File: src/rtl/dm_trace_prefetch_issuer.sv
// dm_trace_prefetch_issuer
// Consumes trace entries and, for loads/stores that sit inside a lookahead
// window ahead of the core, issues line-fill requests to a direct-mapped cache.
// A per-line tracker (occupied / processing / tag) suppresses duplicate fills.
// Only one request is ever in flight.
// Optional build macro: KUUGA_ISSUER_STATS_EN enables the hit/miss/stale
// counters; without it the counter outputs are tied to zero.
module dm_trace_prefetch_issuer #(
  parameter int TRACE_ENTRIES    = 131072,
  parameter int INSTR_DATA_WIDTH = 32,
  parameter int DATA_ADDR_WIDTH  = 32,
  parameter int CACHE_LINES      = 64,
  parameter int LINE_BYTES       = 16,
  parameter int LOOKAHEAD        = 8,
  localparam int TIW = $clog2(TRACE_ENTRIES),
  localparam int IW  = $clog2(CACHE_LINES),
  localparam int OW  = $clog2(LINE_BYTES)
) (
  input  logic                        clk_i,
  input  logic                        rst_ni,
  input  logic                        trace_valid_i,
  output logic                        trace_ready_o,
  input  logic [INSTR_DATA_WIDTH-1:0] trace_instr_i,
  input  logic [DATA_ADDR_WIDTH-1:0]  trace_mem_addr_i,
  input  logic [TIW-1:0]              trace_index_i,
  input  logic [TIW-1:0]              cpu_trace_index_i,
  input  logic                        flush_i,
  output logic                        req_valid_o,
  input  logic                        req_ready_i,
  output logic [DATA_ADDR_WIDTH-1:0]  req_addr_o,
  output logic [TIW-1:0]              req_trace_index_o,
  input  logic                        fill_done_i,
  input  logic [IW-1:0]               fill_line_i,
  output logic [31:0]                 hit_count_o,
  output logic [31:0]                 miss_count_o,
  output logic [31:0]                 stale_count_o
);

  localparam int TAGW = DATA_ADDR_WIDTH - OW;

  localparam logic [2:0] IDLE                = 3'd0;
  localparam logic [2:0] LOOKUP              = 3'd1;
  localparam logic [2:0] MAKE_REQUEST        = 3'd2;
  localparam logic [2:0] WAIT_FOR_PROCESSING = 3'd3;
  localparam logic [2:0] REQUEST_RETIRED     = 3'd4;

  logic [2:0]                 state_q, state_d;
  logic                       readyEn_q;
  logic [IW-1:0]              line_q;
  logic [TAGW-1:0]            tag_q;
  logic [TIW-1:0]             index_q;
  logic [DATA_ADDR_WIDTH-1:0] reqAddr_q;
  logic [TIW-1:0]             reqIndex_q;
  logic [CACHE_LINES-1:0]     occupied_q, occupied_d;
  logic [CACHE_LINES-1:0]     processing_q, processing_d;
  logic [TAGW-1:0]            trkTag_q [CACHE_LINES];

  logic [6:0]      opcode;
  logic            isMemOp;
  logic [TIW-1:0]  distance;
  logic            isStale;
  logic            inWindow;
  logic            outOfWindow;
  logic [IW-1:0]   entryLine;
  logic [TAGW-1:0] entryTag;
  logic            accept;
  logic            acceptMem;
  logic            lookupHit;
  logic            lookupBusy;
  logic            lookupAlloc;
  logic            reqFire;
  logic            fillMatch;
  logic            unusedBits;

  // Decode the offered entry: opcode class, distance ahead of the core and
  // cache placement. Modulo subtraction makes index wrap transparent.
  always_comb begin
    opcode      = trace_instr_i[6:0];
    isMemOp     = (opcode == 7'b0000011) || (opcode == 7'b0100011);
    distance    = trace_index_i - cpu_trace_index_i;
    isStale     = distance[TIW-1];
    inWindow    = !isStale && (distance < TIW'(LOOKAHEAD));
    outOfWindow = isMemOp && !isStale && !inWindow;
    entryLine   = trace_mem_addr_i[OW +: IW];
    entryTag    = trace_mem_addr_i[DATA_ADDR_WIDTH-1:OW];
  end

  // Handshake and tracker lookup qualifiers. Ready is held off for one cycle
  // out of reset so the port reads 0 while reset is applied.
  always_comb begin
    trace_ready_o = readyEn_q && (state_q == IDLE) && !outOfWindow;
    accept        = trace_valid_i && trace_ready_o;
    acceptMem     = accept && isMemOp && !isStale;
    lookupHit     = occupied_q[line_q] && (trkTag_q[line_q] == tag_q);
    lookupBusy    = processing_q[line_q];
    lookupAlloc   = (state_q == LOOKUP) && !lookupHit && !lookupBusy;
    reqFire       = (state_q == MAKE_REQUEST) && req_ready_i;
    fillMatch     = fill_done_i && (fill_line_i == line_q);
    unusedBits    = ^{trace_instr_i[INSTR_DATA_WIDTH-1:7], trace_mem_addr_i[OW-1:0]};
  end

  // Next-state logic for the issue FSM.
  always_comb begin
    state_d = state_q;
    case (state_q)
      IDLE:                if (acceptMem) state_d = LOOKUP;
      LOOKUP: begin
        if (lookupHit)        state_d = IDLE;
        else if (!lookupBusy) state_d = MAKE_REQUEST;
      end
      MAKE_REQUEST:        if (req_ready_i) state_d = WAIT_FOR_PROCESSING;
      WAIT_FOR_PROCESSING: if (fillMatch) state_d = REQUEST_RETIRED;
      REQUEST_RETIRED:     state_d = IDLE;
      default:             state_d = IDLE;
    endcase
  end

  // State register plus the one-shot ready enable after reset.
  always_ff @(posedge clk_i or negedge rst_ni) begin
    if (!rst_ni) begin
      state_q   <= IDLE;
      readyEn_q <= 1'b0;
    end else begin
      state_q   <= state_d;
      readyEn_q <= 1'b1;
    end
  end

  // Latch the accepted memory entry for the lookup and request phases.
  always_ff @(posedge clk_i or negedge rst_ni) begin
    if (!rst_ni) begin
      line_q  <= '0;
      tag_q   <= '0;
      index_q <= '0;
    end else if ((state_q == IDLE) && acceptMem) begin
      line_q  <= entryLine;
      tag_q   <= entryTag;
      index_q <= trace_index_i;
    end
  end

  // Request payload is captured once at allocation and held until the next
  // allocation, so it stays stable while the cache back-pressures.
  always_ff @(posedge clk_i or negedge rst_ni) begin
    if (!rst_ni) begin
      reqAddr_q  <= '0;
      reqIndex_q <= '0;
    end else if (lookupAlloc) begin
      reqAddr_q  <= {tag_q, {OW{1'b0}}};
      reqIndex_q <= index_q;
    end
  end

  // Tracker flag updates. Retirement is applied after flush so a line that
  // retires in the flush cycle still ends up occupied.
  always_comb begin
    occupied_d   = occupied_q;
    processing_d = processing_q;
    if (flush_i) occupied_d = '0;
    if (lookupAlloc) begin
      occupied_d[line_q]   = 1'b0;
      processing_d[line_q] = 1'b1;
    end
    if (state_q == REQUEST_RETIRED) begin
      occupied_d[line_q]   = 1'b1;
      processing_d[line_q] = 1'b0;
    end
  end

  // Tracker storage: flag vectors and the per-line tag array.
  always_ff @(posedge clk_i or negedge rst_ni) begin
    if (!rst_ni) begin
      occupied_q   <= '0;
      processing_q <= '0;
      for (int i = 0; i < CACHE_LINES; i++) trkTag_q[i] <= '0;
    end else begin
      occupied_q   <= occupied_d;
      processing_q <= processing_d;
      if (lookupAlloc) trkTag_q[line_q] <= tag_q;
    end
  end

  assign req_valid_o       = (state_q == MAKE_REQUEST);
  assign req_addr_o        = reqAddr_q;
  assign req_trace_index_o = reqIndex_q;

`ifdef KUUGA_ISSUER_STATS_EN
  logic [31:0] hitCount_q, missCount_q, staleCount_q;
  logic        hitInc, missInc, staleInc;

  assign hitInc   = (state_q == LOOKUP) && lookupHit;
  assign missInc  = reqFire;
  assign staleInc = (state_q == IDLE) && accept && isMemOp && isStale;

  // Saturating event counters.
  always_ff @(posedge clk_i or negedge rst_ni) begin
    if (!rst_ni) begin
      hitCount_q   <= '0;
      missCount_q  <= '0;
      staleCount_q <= '0;
    end else begin
      if (hitInc && (hitCount_q != 32'hFFFF_FFFF))     hitCount_q   <= hitCount_q + 32'd1;
      if (missInc && (missCount_q != 32'hFFFF_FFFF))   missCount_q  <= missCount_q + 32'd1;
      if (staleInc && (staleCount_q != 32'hFFFF_FFFF)) staleCount_q <= staleCount_q + 32'd1;
    end
  end

  assign hit_count_o   = hitCount_q;
  assign miss_count_o  = missCount_q;
  assign stale_count_o = staleCount_q;
`else
  assign hit_count_o   = 32'd0;
  assign miss_count_o  = 32'd0;
  assign stale_count_o = 32'd0;
`endif

endmodule
File: config.mk
export PLATFORM = ihp-sg13g2
export DESIGN_NAME = dm_trace_prefetch_issuer
export DESIGN_NICKNAME = d
export VERILOG_FILES = /design/src/rtl/dm_trace_prefetch_issuer.sv
export SDC_FILE = /design/constraint.sdc
export NUM_CORES = 2
export LEC_CHECK = 0
export BUFFER_PORTS_ARGS = -buffer_cell sg13g2_buf_2
export CAP_MARGIN = 15
export CORE_MARGIN = 20
export CORE_UTILIZATION = 60
export CTS_BUF_LIST = sg13g2_buf_4 sg13g2_buf_8
export CTS_CLUSTER_SIZE = 6
export DETAILED_ROUTE_END_ITERATION = 8
export GPL_ROUTABILITY_DRIVEN = 0
export PLACE_DENSITY = 0.9
export SLEW_MARGIN = 10
export SYNTH_ARGS = -nofsm -noshare
export SYNTH_HDL_FRONTEND = slang
export SYNTH_SLANG_ARGS = --single-unit
File: constraint.sdc
create_clock -name clk_i -period 2.6 [get_ports clk_i]
set_input_delay 0.39 -clock clk_i [delete_from_list [all_inputs] [get_ports clk_i]]
set_output_delay 0.39 -clock clk_i [all_outputs]
set_load 0.01 [all_outputs]
# --- After elaboration in Yosys (flattened, before gate mapping) ---
# Cells that the tools add are included.
classes:
  n_addsub: 1
  n_lt_le_gt_ge: 5
  eq_ne: 12
  mux: 23
  bitwise_logic: 6
  n_reduce_logical: 23
op_table:
  columns: ["operator", "n"]
  rows:
  - ["1792-bit bitwise mux", 1]
  - ["64-bit 2-to-1 mux", 5]
  - ["28-bit binary-select mux with 6-bit select", 1]
  - ["28-bit demux with 6-bit select", 1]
  - ["64-bit bitwise AND", 2]
  - ["64-bit OR", 2]
  - ["28-bit 2-to-1 mux", 3]
  - ["64-bit NOT", 1]
  - ["28-bit equality test", 1]
  - ["17-bit by 4-bit < comparator with 1-bit output (second input constant)", 1]
  - ["17-bit subtractor", 1]
  - ["1-bit logical AND", 15]
  - ["3-bit 2-to-1 mux", 5]
  - ["1-bit binary-select mux with 6-bit select", 2]
  - ["3-bit one-hot mux with 4 select lines", 1]
  - ["7-bit by 2-bit equality test with 1-bit output (second input constant)", 1]
  - ["7-bit by 6-bit equality test with 1-bit output (second input constant)", 1]
  - ["7-bit >= comparator (second input constant)", 1]
  - ["6-bit by 7-bit < comparator with 1-bit output (second input constant)", 1]
  - ["7-bit by 1-bit < comparator with 1-bit output (second input constant)", 1]
  - ["6-bit NOT with 7-bit output", 1]
  - ["1-bit demux with 6-bit select", 1]
  - ["3-bit by 2-bit equality test with 1-bit output (second input constant)", 2]
  - ["6-bit equality test", 1]
  - ["other kinds (11)", 18]
totals:
  regBits: 2020
  input_bits: 110
  elab_cells: 143

# --- Depth between registers and ports, before layout ---
depth:
  word_depth: 12
  depth_mapped: 22
  mapped_depth_nobuf: 11

# --- Least setup slack after synthesis ---
# No wires, ideal clock.
synth_timing:
  path_type: "flip-flop to flip-flop"
  start: "reg line_q[0]"
  end: "reg reqAddr_q[8] (netlist: req_addr_o[8])"
  setup_time_ns: 0.119
  arrival_ns: 2.322
  required_time_ns: 2.481
  path_slack_ns: 0.159
  path_stages_with_launch: 20
  cell_sequence: "dfrbpq_1 -> buf_16 -> buf_16 -> buf_8 -> buf_4 -> mux4_1 -> mux2_1 -> a221oi_1 -> nand4_1 -> xor2_1 -> a21o_1 -> nor4_1 -> nand4_1 -> buf_4 -> buf_16 -> buf_16 -> and2_2 -> buf_16 -> buf_16 -> mux2_1"
synth_via:
  elab_chain_cells: 9
  elab_cells_between_ends: 14
  cone_classes: "eq/ne (1); mux (7); bitwise (1); reduce/logical (5)"
synth_lines:
  columns: ["item", "line_no", "text"]
  rows:
  - ["from (decl)", "49", "logic [IW-1:0] line_q;"]
  - ["from (signal assigned)", "136", "line_q <= entryLine;"]
  - ["6-bit NOT with 7-bit output (not written as such)", "94", "lookupHit = occupied_q[line_q] && (trkTag_q[line_q] == tag_q);"]
  - ["28-bit binary-select mux with 6-bit select", "94", null]
  - ["28-bit 2-to-1 mux (not written as such) (2 in series)", "94", null]
  - ["28-bit equality test", "94", null]
  - ["1-bit logical AND", "94", null]
  - ["1-bit zero test", "96", "lookupAlloc = (state_q == LOOKUP) && !lookupHit && !lookupBusy;"]
  - ["1-bit logical AND", "96", null]
  - ["1-bit logical AND (*)", "96", null]
  - ["to (signal assigned)", "149", "reqAddr_q <= {tag_q, {OW{1'b0}}};"]
  - ["to (decl)", "52", "logic [DATA_ADDR_WIDTH-1:0] reqAddr_q;"]
# Mark *: on every way between the ends. The rest lies on a longest branch, timed or not. The select of a mux whose other input is x is not followed.
# A chain may end at the register's enable or synchronous reset.

# --- Worst setup path in the final report ---
layout_timing:
  start: "reg line_q[0]"
  end: "reg occupied_q[35]"
layout_via:
  elab_chain_cells: 12
  elab_cells_between_ends: 24
  cone_classes: "order compare (2); eq/ne (1); mux (11); bitwise (4); reduce/logical (6)"
layout_lines:
  columns: ["item", "line_no", "text"]
  rows:
  - ["6-bit NOT with 7-bit output (not written as such)", "94", null]
  - ["28-bit binary-select mux with 6-bit select", "94", null]
  - ["28-bit 2-to-1 mux (not written as such) (2 in series)", "94", null]
  - ["28-bit equality test", "94", null]
  - ["1-bit logical AND", "94", null]
  - ["1-bit zero test", "96", null]
  - ["1-bit logical AND (2 in series)", "96", null]
  - ["64-bit 2-to-1 mux", "160", "if (lookupAlloc) begin"]
  - ["64-bit OR (no line)", null, null]
  - ["64-bit 2-to-1 mux (*)", "164", "if (state_q == REQUEST_RETIRED) begin"]
  - ["via occupied_d[35]", "54", "logic [CACHE_LINES-1:0] occupied_q, occupied_d;"]
  - ["to (signal assigned)", "177", "occupied_q <= occupied_d;"]
  - ["to (decl)", "54", null]
# Mark *: on every way through the listed nets, which the timed path passes. The rest lies on a longest branch. The select of a mux whose other input is x is not followed.

==> flow_summary.json <==
{
  "crit_path_cell_trace": "buf_8, buf_16, buf_16, buf_1, mux2_1, a221oi_1, a21oi_1, o21ai_1, buf_2, nand4_1, nor4_1, xnor2_1, nor4_2, nand4_1, buf_4, buf_16, buf_16, and4_1, buf_4, o21ai_1",
  "cap_viol_max_count": 0,
  "wl_per_cell_um": 69.3,
  "min-delay-start": "trace_index_i[0]",
  "synth_compound_area_share_pct": 6.38,
  "dieHeight_um": 583,
  "r2r_start": "line_q[0]$_DFFE_PN0P_",
  "io_buffers": 126,
  "combPwrFrac_pct": 2.4,
  "cp.depth": 20,
  "tap_cells": 0,
  "coreArea_sq_um": 291000,
  "clk_latency_ns": 0.56,
  "grt_pass1_wl_mm": 812,
  "internal_power_mw": 55.5,
  "cpMostUsedCell": "buf_16",
  "fin_nets": 9639,
  "drv_fanout": 1,
  "powerDensity_nw_per_um2": 321,
  "finClkSkew_ns": 0.0362,
  "p_sw_mw": 11.5,
  "path_max_fanout": 8,
  "via_per_inst": 9.79,
  "metal4_length_mm": 172,
  "crit_path_end_kind": "register",
  "cts_buffers": 417,
  "critPathMaxStageDelay_ns": 0.33,
  "dr.pass1.iters": 8,
  "slew_violations": 0,
  "finalSetupViolations": 2013,
  "worstSetupStartpointType": "register",
  "worstPathRequired_ns": 2.92,
  "cts_sinks": 2014,
  "first_global_vias": 82100,
  "routed_wl_mm": 664,
  "antenna_found_initial": 3,
  "dr_wl_metal3_mm": 231,
  "hold_path_depth": 2,
  "cp_num_buf_inv": 9,
  "grt_usage_pct": 21.6,
  "drt.antenna.violating_nets": 0,
  "crit_start": "line_q[0]$_DFFE_PN0P_",
  "layout-drive-gt1-share_pct": 18.2,
  "syn_area_sq_um": 177000,
  "seq_area_frac_synth_pct": 55.8,
  "cpLargestDelayFamily": "simple AND/OR/NAND/NOR gates",
  "slew_headroom_pct": 74.2,
  "postSynthAreaPerCell_sq_um": 23.5,
  "cts_buffer_depth": 4,
  "critPathSlowestCell": "o21ai_1",
  "period_minus_slack_ns": 4.08,
  "worstSetupPathType": "reg2reg",
  "placed_area_sq_um": 191000,
  "whs_ns": 0.103,
  "drt_iter0_drc": 17200,
  "cts.htree.levels": 6,
  "p_seq_share_pct": 62.6,
  "violations": "fanout limit, setup timing",
  "fmax_mhz": 245,
  "rows": 142,
  "die_w_um": 583,
  "pin_count": 257,
  "hold_path.class": "in2reg",
  "synth-main-ff-cell": "dfrbpq_1",
  "yosys.area_share.simple_pct": 7.07,
  "fin_crit_sh_pct": 157,
  "p_leak_nw": 7580,
  "wl_metal2_mm": 245,
  "synth_mux_area_share_pct": 22.1,
  "synth_comb_area_leader": "multiplexers",
  "rsz0062_at_grt": "yes",
  "grt_max_degree": 17,
  "r2r_cells": 20,
  "peakVddDrop_mv": 7.25,
  "dp_hpwl_mm": 362,
  "synth_seq_cells": 2014,
  "vias": 93800,
  "die-area_sq_um": 340000,
  "hold_viol_final": 0,
  "yosys_warnings": 1,
  "synthXorXnorAreaFrac_pct": 0.238,
  "grt_overflow_total": 0,
  "status": "finished with violations",
  "p_clk_share_pct": 35.1,
  "clk_pin_slew_ns": 0.04,
  "synthToLayoutAreaGrowth_pct": 18.0,
  "fin_ws_ns": -1.48,
  "synth_cell_types": 40,
  "worst_pin_slew_ns": 0.646,
  "fin_area_sq_um": 209000,
  "drcViolationCount": 0,
  "crit_arrival_ns": 4.40,
  "cts_root_buf": "buf_8",
  "synthCells": 7532,
  "cts_tree": "done",
  "switching_share_pct": 17.1,
  "start_util_pct": 60.8
}
## through the flow
step                worst slack [ns]   TNS, ns  util [%]  power [mW]  instances
finish                         -1.48  -2457.02      71.7        67.0       9578
global placement               -1.00  -1703.45      65.5        43.5       8949
floorplan                      0.159         0         -        42.9       7631
global route                   -1.37  -2253.34      71.7        67.2       9577
CTS                           -0.704  -1194.38      70.1        65.1       9499
detailed placement             -1.17  -1834.95      65.5        43.6       8951
## power groups by stage
stage	Sequential [mW]	Combinational, mW	Clock, mW
floorplan	42.3	0.533	0
global placement	42.3	1.19	0
detailed placement	42.3	1.25	0
CTS	41.9	1.33	21.8
global route	41.9	1.58	23.8
finish	41.9	1.58	23.5
## timing repair
action,4_1_cts,5_1_grt
hold buffers,22,11
pin swaps,141,85
setup buffers,63,68
gates cloned,0,0
hold endpoints to repair,22,11
gates resized for setup,168,279
endpoints found under the setup margin,1968,1998
## layout make-up
type	count	area [sq um]
Antenna cell	2	10.9
Clock buffer	465	11000
Clock inverter	1	7.26
Fill cell	8939	82400
Inverter	102	562
Multi-Input combinational cell	4429	63500
Sequential cell	2014	98700
Tie cell	101	733
Timing Repair Buffer	2464	34300
## placed cells by master (no fill, tap or decap), drive strengths merged, types with 12 or more instances in the layout
cell type,count
nand2,198
and2,243
dlygate4sd3,33
a22oi,361
nand3,85
a221oi,183
nand3b,28
xnor2,20
or3,12
dfrbpq,2014
o21ai,283
mux2,1886
nand2b,332
and3,40
buf,2896
inv,103
nor4,22
a21oi,148
a21o,63
tielo,100
nor2b,56
nor2,138
nand4,72
and4,50
or2,27
nor3,40
mux4,128
## routing by layer
metal	GRT usage, %	vias up	share of wire [%]
Metal3	28.5	14600	35
Metal2	48.9	44300	37
Metal4	10.7	2223	26
Metal5	1.17	-	2.4
Metal1	-	32600	-
## cell usage after synthesis (148+ instances only)
cell	instances	area [sq um]
dfrbpq_1	2014	98700
mux2_1	1886	34200
buf_1	366	2660
a22oi_1	361	3920
nand2b_1	332	3010
o21ai_1	283	2570
buf_4	248	3600
and2_1	242	2200
buf_8	242	5710
nand2_1	197	1430
a221oi_1	183	2660
a21oi_1	148	1340
## logic make-up after synthesis
family | after synthesis
xor gates and xnor gates | 29
AOI/OAI and AO/OA | 1038
and+or+nand+nor | 1348
DFF | 2014
muxes | 2014
buffers and inverters | 1087
other | 2
## sequential cells by signal, summed over array words and instances (netlist names)
| register | flops |
|---|---|
| req_trace_index_o | 17 |
| tag_q | 23 |
| index_q | 17 |
| trkTag_q | 1792 |
| readyEn_q | 1 |
| occupied_q | 64 |
| line_q | 5 |
| processing_q | 64 |
| state_q | 3 |
| req_addr_o | 28 |
## worst paths after layout
| path | to | slack [ns] |
|---|---|---|
| max | occupied_q[35]$_DFF_PN0_ | -1.48 |
| min | index_q[0]$_DFFE_PN0P_ | 0.10 |
| max in group asynchronous | trkTag_q[140]$_DFFE_PN0P_ | 1.22 |
| max reg2reg | occupied_q[35]$_DFF_PN0_ | -1.48 |
| min reg2reg | trkTag_q[1321]$_DFFE_PN0P_ | 0.28 |
| min in group asynchronous | trkTag_q[1729]$_DFFE_PN0P_ | 0.40 |
Note: power is estimated with default switching activity, not from simulation.
